**src/rtl/c6288_test_pkg.sv**
```systemverilog
// Shared types and constants for the C6288 response-checking harness.
package c6288_test_pkg;

  typedef enum logic [1:0] {
    IDLE = 2'd0,
    FILL = 2'd1,
    RUN  = 2'd2,
    DONE = 2'd3
  } chk_state_t;

  // Feedback taps for x^32 + x^22 + x^2 + x + 1
  localparam logic [31:0] MISR_POLY  = 32'h0040_0007;
  localparam logic [7:0]  ERR_SAT    = 8'd255;
  localparam logic [15:0] NO_ERR_IDX = 16'hFFFF;

endpackage

```
**src/rtl/c6288_response_checker_misr32.sv**
```systemverilog
// 32-bit multiple-input signature register compacting the product stream.
module misr32
  import c6288_test_pkg::*;
#(
  parameter logic [31:0] SEED = 32'hFFFF_FFFF
) (
  input  logic        clk,
  input  logic        rst,
  input  logic        clr,
  input  logic        en,
  input  logic [31:0] din,
  output logic [31:0] sig
);

  // One Galois-style shift with feedback, then fold in the new word.
  function automatic logic [31:0] misr_next(input logic [31:0] s, input logic [31:0] d);
    return {s[30:0], 1'b0} ^ (s[31] ? MISR_POLY : 32'h0) ^ d;
  endfunction

  // Signature register: reseeded on clr, advanced on en.
  always_ff @(posedge clk or posedge rst) begin
    if (rst) begin
      sig <= SEED;
    end else if (clr) begin
      sig <= SEED;
    end else if (en) begin
      sig <= misr_next(sig, din);
    end
  end

endmodule

```
**config.mk**
```make
export PLATFORM = ihp-sg13g2
export DESIGN_NAME = misr32
export DESIGN_NICKNAME = d
export VERILOG_FILES = /design/src/rtl/c6288_test_pkg.sv /design/src/rtl/c6288_response_checker_misr32.sv
export SDC_FILE = /design/constraint.sdc
export NUM_CORES = 1
export LEC_CHECK = 0
export BUFFER_PORTS_ARGS = -buffer_cell sg13g2_buf_2
export CORE_MARGIN = 20
export CORE_UTILIZATION = 45
export DETAILED_ROUTE_END_ITERATION = 10
export GPL_ROUTABILITY_DRIVEN = 1
export GPL_TIMING_DRIVEN = 0
export PLACE_DENSITY = 0.75
export SYNTH_ARGS = -nofsm -noshare
export SYNTH_HDL_FRONTEND = slang
export SYNTH_SLANG_ARGS = --single-unit
export TNS_END_PERCENT = 1
```
**constraint.sdc**
```tcl
create_clock -name clk -period 0.9 [get_ports clk]
set_clock_uncertainty 0.1 [all_clocks]
set_input_delay 0.09 -clock clk [delete_from_list [all_inputs] [get_ports clk]]
set_output_delay 0.09 -clock clk [all_outputs]
set_load 0.005 [all_outputs]
```
; Yosys cells after proc, flatten, opt, wreduce, memory -nomap -nowiden
; Index checks and enable logic that the tools add are counted.
[classes]
mux = 3
reduce_logical = 1
bitwise_logic = 2
[op_table]
columns = operator, count
row1 = 32-bit two-way mux, 2
row2 = 32-bit by 23-bit bitwise XOR with 32-bit output, 1
row3 = 32-bit bitwise XOR, 1
row4 = 23-bit two-way mux, 1
row5 = 2-bit nonzero test, 1
[totals]
output_inout_bits = 32
reg_bits = 32
inputBits = 36
wordCells = 7

; Depth between registers and ports, before layout
; Gate-level depths: netlist of run 1.
[depth]
word_depth = 5
ltp_mapped = 4
mapped_depth_nobuf = 3

; Least setup slack after synthesis of run 1
; No wires, ideal clock.
[synth_timing]
path_kind = reg2reg
start = register sig[31]
end = register sig[1]
arrival_time_ns = 0.495
setup_time_ns = 0.123
required_ns = 0.677
path_slack_ns = 0.182
stages_incl_launch_ff = 4
n_path_buf = 0
synth_period_minus_slack_ns = 0.718
cell_sequence = dfrbpq_1 -> xnor2_1 -> xnor2_1 -> a21oi_1
[synth_via]
elab_chain_cells = 5
[synth_lines]
columns = element, line
row1 = start: declaration, c6288_response_checker_misr32.sv:12  ; output logic [31:0] sig
row2 = start signal: assignment, c6288_response_checker_misr32.sv:27  ; sig <= misr_next(sig, din);
row3 = 23-bit two-way mux, c6288_response_checker_misr32.sv:17  ; return {s[30:0], 1'b0} ^ (s[31] ? MISR_POLY : 32'h0) ^ d;
row4 = 32-bit by 23-bit bitwise XOR with 32-bit output, c6288_response_checker_misr32.sv:17
row5 = 32-bit bitwise XOR, c6288_response_checker_misr32.sv:17
row6 = 32-bit two-way mux, c6288_response_checker_misr32.sv:26  ; end else if (en) begin
row7 = 32-bit two-way mux, c6288_response_checker_misr32.sv:24  ; end else if (clr) begin
; No other way between the ends. The select of a mux whose other input is x is not followed.
; A chain may end at the register's enable or synchronous reset.

; Worst setup path in the final report of run 1
[layout_timing]
start = input clr
end = register sig[10]
[layout_via]
elab_chain_cells = 1
elab_cells_between_ends = 2
cone_classes = 1 x mux / 1 x reduce/logical
[layout_lines]
columns = element, line
row1 = start: declaration, c6288_response_checker_misr32.sv:9  ; input logic clr,
row2 = 32-bit two-way mux / 2-bit nonzero test (equally long branches), -
; Several ways; a longest one is shown, not always the timed one.

==> summary.txt, run 1 <==
outcome - finished clean
Hold Crit Class - primary input to flop
Syn Nets - 208
CTS Buf Count - 9
CP Data Arrival Time - 0.85 ns
CP endpoint kind - flop
fmax - 1170 MHz
Crit path max-delay family - buffers and inverters
final count of hold timing violations - 0
full die area - 16000 um^2
share of layout cells above drive strength 1 - 0.424
Slew Limit Fails - 0
Final min period - 0.853 ns
Max Buffers Root-to-Sink - 2
critical path type - primary input to flop
total power - 3.41 mW
Die Height - 127 um
GPL Wtd Cong - 0.566
drt pass-1 iters - 4
Post-Syn Area - 3370 um^2
P_leak - 207 nW
initial antenna violation count - 0
# Taps - 0
io pins - 68
DR DRC count - 0
post-synthesis sequential element count - 32
vias - 1275
Max Fanout on Critical Path - 8
via/cell ratio - 4.83
Max-slew headroom - 0.898
DRT Wirelength - 6110 um
first-pass GRT wire length - 9450 um
PortBufs - 66
Ys Warns - 1
period utilization - 0.948
max cap viols - 0
Worst Tran Pin Value - 0.257 ns
crit start category - primary input
Initial Util - 0.472
Core ar. - 7150 um^2
post-synth cell types - 13
GRT Total Usage - 0.0562
number of global-route vias before repair - 1434
CP required - 0.90 ns
mean post-synth cell area - 19.6 um^2
CTS tree - done
final count of negative-setup-slack endpoints - 0
sequential-to-total area share from yosys stat - 0.465
H-Tree Depth - 3
post-route ant nets - 0
CP cell instances - buf_2, buf_2, buf_1, buf_8, buf_1, nor2_2
Initial DRC Count - 21
Buf/Inv on CP - 5
global route overflow - 0
final layout net count - 302
WL per Instance - 23.1 um
max-fanout violation count - 0
Max stage delay cell, worst path - buf_1
# fillers - 395
area leader, netlist - dfrbpq_1
clock latency on the worst-skew pair - 0.22 ns
Die W - 127 um
top cells by area, synth - dfrbpq_1 (47%), xnor2_1 (15%), mux2_1 (13%), nor2_2 (7.8%), inv_1 (5.5%)
Final HPWL DP - 4890 um
Std-Cell Rows - 22
PD cells - 797 nW/um^2
diode count - 0
Layout area overhead - 27.0%
Max stage delay on crit path - 0.21 ns
Post-Synthesis Cells - 172
RSZ-0062 raised after global routing - false
worst vdd ir - 0.0107 V
largest net degree at the start of global routing - 9
post-route cell area - 4280 um^2
max reg flops - 32
Root Driver - buf_4
Synth top area share - 0.465
Top reg by flops - sig
biggest regs - sig: 32 flops
Clock transition at path regs - 0.04 ns
Placed Area - 4050 um^2
Clock Sinks - 32
## Yosys cell counts
cell type	instances
xnor2_1	35
a21oi_1	3
dfrbpq_1	32
nor2_1	5
buf_8	1
nor2_2	24
buf_1	1
buf_16	4
o21ai_1	3
inv_1	34
mux2_1	24
mux2_2	5
buf_2	1
## cell families (layout without fill, tap and decap cells)
| logic type | count (synthesis) | in the layout | share of synthesized area |
|---|---|---|---|
| xor+xnor | 35 | 35 | 0.151 |
| compound gates | 6 | 6 | 0.0162 |
| simple gates | 29 | 29 | 0.0883 |
| mux | 29 | 29 | 0.159 |
| buf+inv | 41 | 133 | 0.121 |
| flops | 32 | 32 | 0.465 |
## metrics by stage
step	hold slack (ns)	setup WS [ns]	setup TNS, ns	utilization	instances
2_1_floorplan	0.122	0.182	0	-	172
5_1_grt	0.0168	0.00184	0	0.599	264
3_3_place_gp	0.210	0.0686	0	0.556	238
3_5_place_dp	0.210	-0.208	-3.53	0.567	249
4_1_cts	0.0152	0.0459	0	0.599	264
6_report	0.0270	0.0470	0	0.599	264
## worst reg2reg max path, stage by stage, from the launching register on
cell and delay (ns):
dfrbpq_1 0.26, xnor2_1 0.14, xnor2_1 0.12, a21oi_1 0.08
## path summary, 6_finish.rpt
| kind | from | to | slack, ns | cells past startpoint |
|---|---|---|---|---|
| worst max-delay path | clr | sig[10] | 0.05 | 6 |
| worst min-delay path | clr | sig[21] | 0.03 | 3 |
| worst max register to register | sig[31] | sig[1] | 0.08 | 3 |
| worst min register to register | sig[21] | sig[22] | 0.25 | 2 |
| max in group asynchronous | rst | sig[30] | 0.14 | 5 |
| min in group asynchronous | rst | sig[31] | 0.09 | 3 |
## routing by layer
| metal | GRT usage | share of wire | wire (um) | vias to the layer above |
|---|---|---|---|---|
| Metal3 | 0.0944 | 0.47 | 2860 | 4 |
| Metal1 | - | - | - | 737 |
| Metal4 | 0 | 0.0016 | 10 | 0 |
| Metal2 | 0.135 | 0.53 | 3240 | 534 |
| Metal5 | 0 | 0 | 0 | - |
## power by group
group,switching [mW],internal [mW],total (mW)
clock,0.322,0.365,0.686
combinational,0.240,0.360,0.600
sequential,0.0526,2.07,2.13
## layout by cell type, fill, tap and decap left out
cell           synthesis  final
nor2_1                 5      5
buf_16                 4      4
dlygate4sd3_1          0      6
xnor2_1               35     35
inv_2                  0      1
a21oi_1                3      3
mux2_2                 5      5
mux2_1                24     24
buf_1                  1     11
buf_4                  0      9
dfrbpq_1              32     32
o21ai_1                3      3
buf_8                  1      1
buf_2                  1     68
nor2_2                24     24
inv_1                 34     33
## repair_timing
action / in CTS / in global routing
endpoints found under the hold margin: 6 / 0
gates resized for setup: 0 / 1
hold buffers: 6 / 0
setup endpoints to repair: 0 / 8
setup buffers: 0 / 0
## cell type report
cell class / instances / area, um^2 / area share
Inverter: 34 / 187 / 0.0437
Clock buffer: 9 / 131 / 0.0305
Multi-Input combinational cell: 99 / 1400 / 0.326
Buffer: 7 / 221 / 0.0517
Timing Repair Buffer: 83 / 778 / 0.182
Sequential cell: 32 / 1570 / 0.366
No activity file was read; power rests on OpenSTA's default activity.
==> inputs of run 2 (changes only) <==
--- a/config.mk
+++ b/config.mk
@@ -6,12 +6,12 @@
 export NUM_CORES = 1
 export LEC_CHECK = 0
 export BUFFER_PORTS_ARGS = -buffer_cell sg13g2_buf_2
-export CORE_MARGIN = 20
 export CORE_UTILIZATION = 45
 export DETAILED_ROUTE_END_ITERATION = 10
 export GPL_ROUTABILITY_DRIVEN = 1
 export GPL_TIMING_DRIVEN = 0
 export PLACE_DENSITY = 0.75
+export SLEW_MARGIN = 30
 export SYNTH_ARGS = -nofsm -noshare
 export SYNTH_HDL_FRONTEND = slang
 export SYNTH_SLANG_ARGS = --single-unit
==> run 2 against run 1 <==
Sequential share of layout area did not move. Worst setup slack improved by 0.030 ns. Final cell count did not move. Die area fell by 7.7%. Critical path depth fell by 4. Total power fell by 0.12%. Fmax rose by 3.6%. Register-to-register slack improved by 0.02 ns. Routed wire length fell by 3.8%. Global-route usage rose by 0.18 points. Worst hold slack got worse by 0.021 ns. Clock power barely moved.
==> summary.txt, run 2 (synthesis gave the netlist of run 1 again) <==
max cap viols - 0 (unchanged)
commonest non-fill, non-tap cells in the layout - buf_2 (68), xnor2_1 (35), inv_1 (33)
CP cell instances - inv_1, buf_2
Initial Util - 0.472 (unchanged)
final count of hold timing violations - 0 (unchanged)
# Taps - 0 (unchanged)
Die W - 122 um (-4.0%)
Worst Setup SP - sig[31]
max reg flops - 32 (unchanged)
P_leak - 207 nW (+0.38%)
period utilization - 0.915 (-0.0332)
worst vdd ir - 0.00797 V (-25%)
Final min period - 0.823 ns (-0.0299 ns)
post-route cell area - 4280 um^2 (unchanged)
full die area - 14800 um^2 (-7.7%)
vias - 1275 (unchanged)
worst min-delay path startpoint - clr
Crit path max-delay family - flip-flops
PD cells - 796 nW/um^2 (-0.12%)
number of global-route vias before repair - 1495 (+4.3%)
Max stage delay cell, worst path - dfrbpq_1
RSZ-0062 raised after global routing - false
GPL Wtd Cong - 0.497 (-12%)
Max Buffers Root-to-Sink - 2 (unchanged)
Setup Buffers After CTS - 0 (unchanged)
R2R depth - 3 (unchanged)
GRT Total Usage - 0.0580 (+0.00178)
final count of negative-setup-slack endpoints - 0 (unchanged)
setup_tns - 0 ns (unchanged)
commonest non-fill, non-tap cell in the layout - buf_2
Initial DRC Count - 37 (+76%)
share of layout cells above drive strength 1 - 0.424 (unchanged)
Std-Cell Rows - 22 (unchanged)
DR DRC count - 0 (unchanged)
biggest regs - sig: 32 flops
Placed Area - 4050 um^2 (unchanged)
CP required - 0.71 ns (-0.19 ns)
io pins - 68 (unchanged)
Slew Limit Fails - 0 (unchanged)
Clock transition at path regs - 0.04 ns (about the same)
first-pass GRT wire length - 9190 um (-2.7%)
Buf/Inv on CP - 2 (-3)
Worst Tran Pin Value - 0.241 ns (-0.0160 ns)
R2R Setup Slk - 0.10 ns (+0.02 ns)
CP endpoint kind - output port
WL per Instance - 22.3 um (-3.8%)
worst flop-to-flop path endpoint - sig[0]
Top reg by flops - sig
crit start category - flop
Final WS setup - 0.0768 ns (+0.0299 ns)
Setup crit end - sig[31]
Final HPWL DP - 4810 um (-1.6%)
DRT Wirelength - 5880 um (-3.8%)
via/cell ratio - 4.83 (unchanged)
max-fanout violation count - 0 (unchanged)
Max Fanout on Critical Path - 5 (-3)
largest net degree at the start of global routing - 9 (unchanged)
global route overflow - 0 (unchanged)
Clock Sinks - 32 (unchanged)
critical path type - flop to output port
post-route ant nets - 0 (unchanged)
CTS tree - done
Crit Reg-Reg Startpoint - sig[31]
post-place setup slack - -0.269 ns (-0.0607 ns)
Core ar. - 7150 um^2 (unchanged)
initial antenna violation count - 0 (unchanged)
final layout net count - 302 (unchanged)
H-Tree Depth - 3 (unchanged)
Max stage delay on crit path - 0.26 ns (+0.05 ns)
fmax - 1210 MHz (+3.6%)
Max-slew headroom - 0.904 (+0.00639)
CTS Buf Count - 9 (unchanged)
Die Height - 122 um (-4.0%)
Layout area overhead - 27.0% (unchanged)
drt pass-1 iters - 3 (-1)
diode count - 0 (unchanged)
Root Driver - buf_4
PortBufs - 66 (unchanged)
outcome - finished clean
CP Data Arrival Time - 0.63 ns (-0.22 ns)
Hold Crit Class - primary input to flop
clock latency on the worst-skew pair - 0.22 ns (about the same)
stages on the worst setup path - 2 (-4)
[run 2: repair_timing]
item / CTS / global route
setup endpoints to repair: 8 / 0
hold buffers: 6 / 0
gates resized for setup: 1 / 0
hold endpoints to repair: 4 / 0
[run 2: worst register-to-register path: cells and delay by family, from the launching register on]
| family | cells | stage delay (ns) |
|---|---|---|
| xor+xnor | 1 | 0.12 |
| flops | 1 | 0.24 |
| mux | 1 | 0.14 |
| simple gates | 1 | 0.08 |
[run 2: routing by layer]
layer	wire [um]	global-route usage	up-vias
Metal1	-	-	733
Metal2	3110	0.141	540
Metal3	2760	0.0964	2
Metal4	5	0	0
Metal5	0	0	-
[run 2: power breakdown]
part | internal (mW) | switching (mW)
sequential | 2.07 | 0.0536
clock | 0.365 | 0.321
combinational | 0.360 | 0.236
[run 2: worst min path at each step]
stage | end | slack [ns] | cells past startpoint
2_1_floorplan | sig[1] | 0.12 | 3
3_3_place_gp | sig[1] | 0.21 | 3
3_5_place_dp | sig[30] | 0.22 | 3
4_1_cts | sig[0] | 0.002 | 3
5_1_grt | sig[0] | 0.003 | 3
6_report | sig[0] | 0.006 | 3
[run 2: metrics by stage]
stage | hold slack, ns | util | total power, mW | cells
6_report | 0.00580 | 0.599 | 3.41 | 264
5_1_grt | 0.00313 | 0.599 | 3.55 | 264
4_1_cts | 0.00173 | 0.599 | 3.44 | 264
3_5_place_dp | 0.220 | 0.567 | 2.73 | 249
3_3_place_gp | 0.211 | 0.556 | 2.71 | 238
2_1_floorplan | 0.122 | - | 2.52 | 172
[run 2: final cells by class]
class	count	area (um^2)
buffer	7	221
multi-input combinational	99	1400
timing repair buffer	83	778
sequential	32	1570
inverter	34	187
clock buffer	9	131
fill	386	2860
==> inputs of run 3 (changes only) <==
--- a/config.mk
+++ b/config.mk
@@ -7,6 +7,7 @@
 export LEC_CHECK = 0
 export BUFFER_PORTS_ARGS = -buffer_cell sg13g2_buf_2
 export CORE_UTILIZATION = 45
+export CTS_BUF_LIST = sg13g2_buf_2 sg13g2_buf_4 sg13g2_buf_8
 export DETAILED_ROUTE_END_ITERATION = 10
 export GPL_ROUTABILITY_DRIVEN = 1
 export GPL_TIMING_DRIVEN = 0
==> constraint.sdc (replaced) <==
create_clock -name clk -period 0.9 [get_ports clk]
set_clock_uncertainty 0.1 [all_clocks]
set_input_delay 0.18 -clock clk [delete_from_list [all_inputs] [get_ports clk]]
set_output_delay 0.18 -clock clk [all_outputs]
set_load 0.005 [all_outputs]
==> run 3 against run 2 <==
Sequential cell count is the same. First-iteration DRC count grew 5.4%. Clock power is essentially flat. Routed wire length shrank 1.1%. Critical path type unchanged. Largest power group unchanged.
==> summary.txt, run 3 (synthesis gave the netlist of run 1 again) <==
clock latency on the worst-skew pair - 0.22 ns (about the same)
worst vdd ir - 0.00797 V (about the same)
P_leak - 212 nW (+1.9%)
Max Buffers Root-to-Sink - 2 (unchanged)
max cap viols - 0 (unchanged)
WL per Instance - 22.4 um (+0.77%)
Slew Limit Fails - 0 (unchanged)
diode count - 0 (unchanged)
Core ar. - 7150 um^2 (unchanged)
post-route cell area - 4210 um^2 (-1.7%)
Root Driver - buf_4
fmax - 1200 MHz (-1.6%)
# Taps - 0 (unchanged)
CP required - 0.62 ns (-0.09 ns)
CTS Buf Count - 9 (unchanged)
commonest non-fill, non-tap cells in the layout - buf_2 (69), xnor2_1 (35), inv_1 (33)
Max-slew headroom - 0.904 (about the same)
Hold Crit Class - primary input to flop
Final min period - 0.836 ns (+0.0132 ns)
CTS tree - done
R2R depth - 4 (+1)
# fillers - 388 (+0.52%)
RSZ-0062 raised after global routing - false
Layout area overhead - 24.9%
first-pass GRT wire length - 9050 um (-1.6%)
Util after Layout - 0.589 (-0.00990)
worst flop-to-flop path endpoint - sig[0]
period utilization - 0.929 (+0.0146)
Top reg by flops - sig
Worst Setup SP - sig[22]
DR WL Metal3 - 2750 um (-0.33%)
final count of negative-setup-slack endpoints - 0 (unchanged)
DR DRC count - 0 (unchanged)
Buf/Inv on CP - 2 (unchanged)
Metal4 WL - 41 um (+720%)
vias - 1251 (-1.9%)
CP cell instances - inv_1, buf_2
via/cell ratio - 4.83 (about the same)
share of layout cells above drive strength 1 - 0.444 (+0.0198)
biggest regs - sig: 32 flops
Max Fanout on Critical Path - 3 (-2)
H-Tree Depth - 3 (unchanged)
critical path type - flop to output port
post-route ant nets - 0 (unchanged)
max-fanout violation count - 0 (unchanged)
hold depth - 3 (unchanged)
final layout net count - 297 (-1.7%)
global route overflow - 0 (unchanged)
Final HPWL DP - 4810 um (unchanged)
io pins - 68 (unchanged)
full die area - 14800 um^2 (unchanged)
GRT Total Usage - 0.0571 (-0.000844)
Die Height - 122 um (unchanged)
final count of hold timing violations - 0 (unchanged)
Clock Sinks - 32 (unchanged)
Max stage delay on crit path - 0.21 ns (-0.05 ns)
stages on the worst setup path - 2 (unchanged)
PD cells - 808 nW/um^2 (+1.5%)
initial antenna violation count - 0 (unchanged)
Crit path max-delay family - flip-flops
Initial Util - 0.472 (unchanged)
Std-Cell Rows - 22 (unchanged)
Max stage delay cell, worst path - dfrbpq_1
DRT Wirelength - 5810 um (-1.1%)
CP Data Arrival Time - 0.56 ns (-0.07 ns)
FF+latch area - 1570 um^2 (+0.12%)
placed cell count - 249 (unchanged)
total power - 3.40 mW (-0.22%)
Worst Tran Pin Value - 0.241 ns (+0.000269 ns)
Clock transition at path regs - 0.04 ns (about the same)
Initial DRC Count - 39 (+5.4%)
footprint of the multi-input gates - 1400 um^2 (unchanged)
commonest non-fill, non-tap cell in the layout - buf_2
PortBufs - 66 (unchanged)
outcome - finished clean
Setup crit end - sig[22]
largest net degree at the start of global routing - 9 (unchanged)
post-route insts no fill - 259 (-1.9%)
Die W - 122 um (unchanged)
R2R Setup Slk - 0.09 ns (about the same)
Crit Reg-Reg Startpoint - sig[31]
max reg flops - 32 (unchanged)
CP endpoint kind - output port
WL Metal2 - 3020 um (-3.1%)
Placed Area - 4050 um^2 (unchanged)
GPL Wtd Cong - 0.497 (unchanged)
crit start category - flop
setup_tns - 0 ns (unchanged)
number of global-route vias before repair - 1475 (-1.3%)
drt pass-1 iters - 4 (+1)
==> run 3: cell count changes in the layout (fill, tap and decap cells not counted) <==
cell,previous run,this run
buf_1,11,10
dlygate4sd3_1,6,0
dfrbpq_2,0,1
buf_2,68,69
buf_8,1,2
dfrbpq_1,32,31
==> run 3: layer usage <==
metal / global-route usage / up-vias / part of all wire
Metal1: - / 721 / -
Metal2: 0.137 / 526 / 0.52
Metal3: 0.0964 / 4 / 0.47
Metal4: 0 / 0 / 0.0071
Metal5: 0 / - / 0
==> run 3: stage by stage <==
stage / hold WS, ns / setup WS [ns]
detailed placement: 0.249 / -0.359
finish: 0.0797 / 0.0637
global placement: 0.240 / -0.0362
CTS: 0.0785 / 0.0218
global route: 0.0661 / 0.00673
floorplan: 0.212 / 0.167
==> run 3: what timing repair did <==
item	in CTS	in global routing
pin swaps	0	0
hold endpoints to repair	0	0
gates resized for setup	3	0
setup buffers	0	1
hold buffers	0	0
setup endpoints to repair	9	1
==> run 3: final cells by class <==
cell class / instances / area share
clock buffers: 9 / 0.0310
repair buffers: 78 / 0.168
plain buffers: 7 / 0.0526
inverters: 34 / 0.0444
flip-flops and latches: 32 / 0.373
multi-input cells: 99 / 0.331
==> run 3: worst min path at each step <==
stage,start,endpoint
2_1_floorplan,clr,sig[1]
3_3_place_gp,sig[21],sig[22]
3_5_place_dp,sig[1],sig[2]
4_1_cts,en,sig[22]
5_1_grt,en,sig[22]
6_report,en,sig[22]
==> run 3: worst min-delay path, stage by stage <==
cell	delay, ns
buf_16	0.06
buf_16	0.07
a21oi_1	0.05
==> run 3: where the power goes <==
group | internal, mW | total (mW) | switching, mW
Combinational | 0.353 | 0.592 | 0.239
Clock | 0.365 | 0.683 | 0.318
Sequential | 2.07 | 2.12 | 0.0512
Total | 2.79 | 3.40 | 0.608
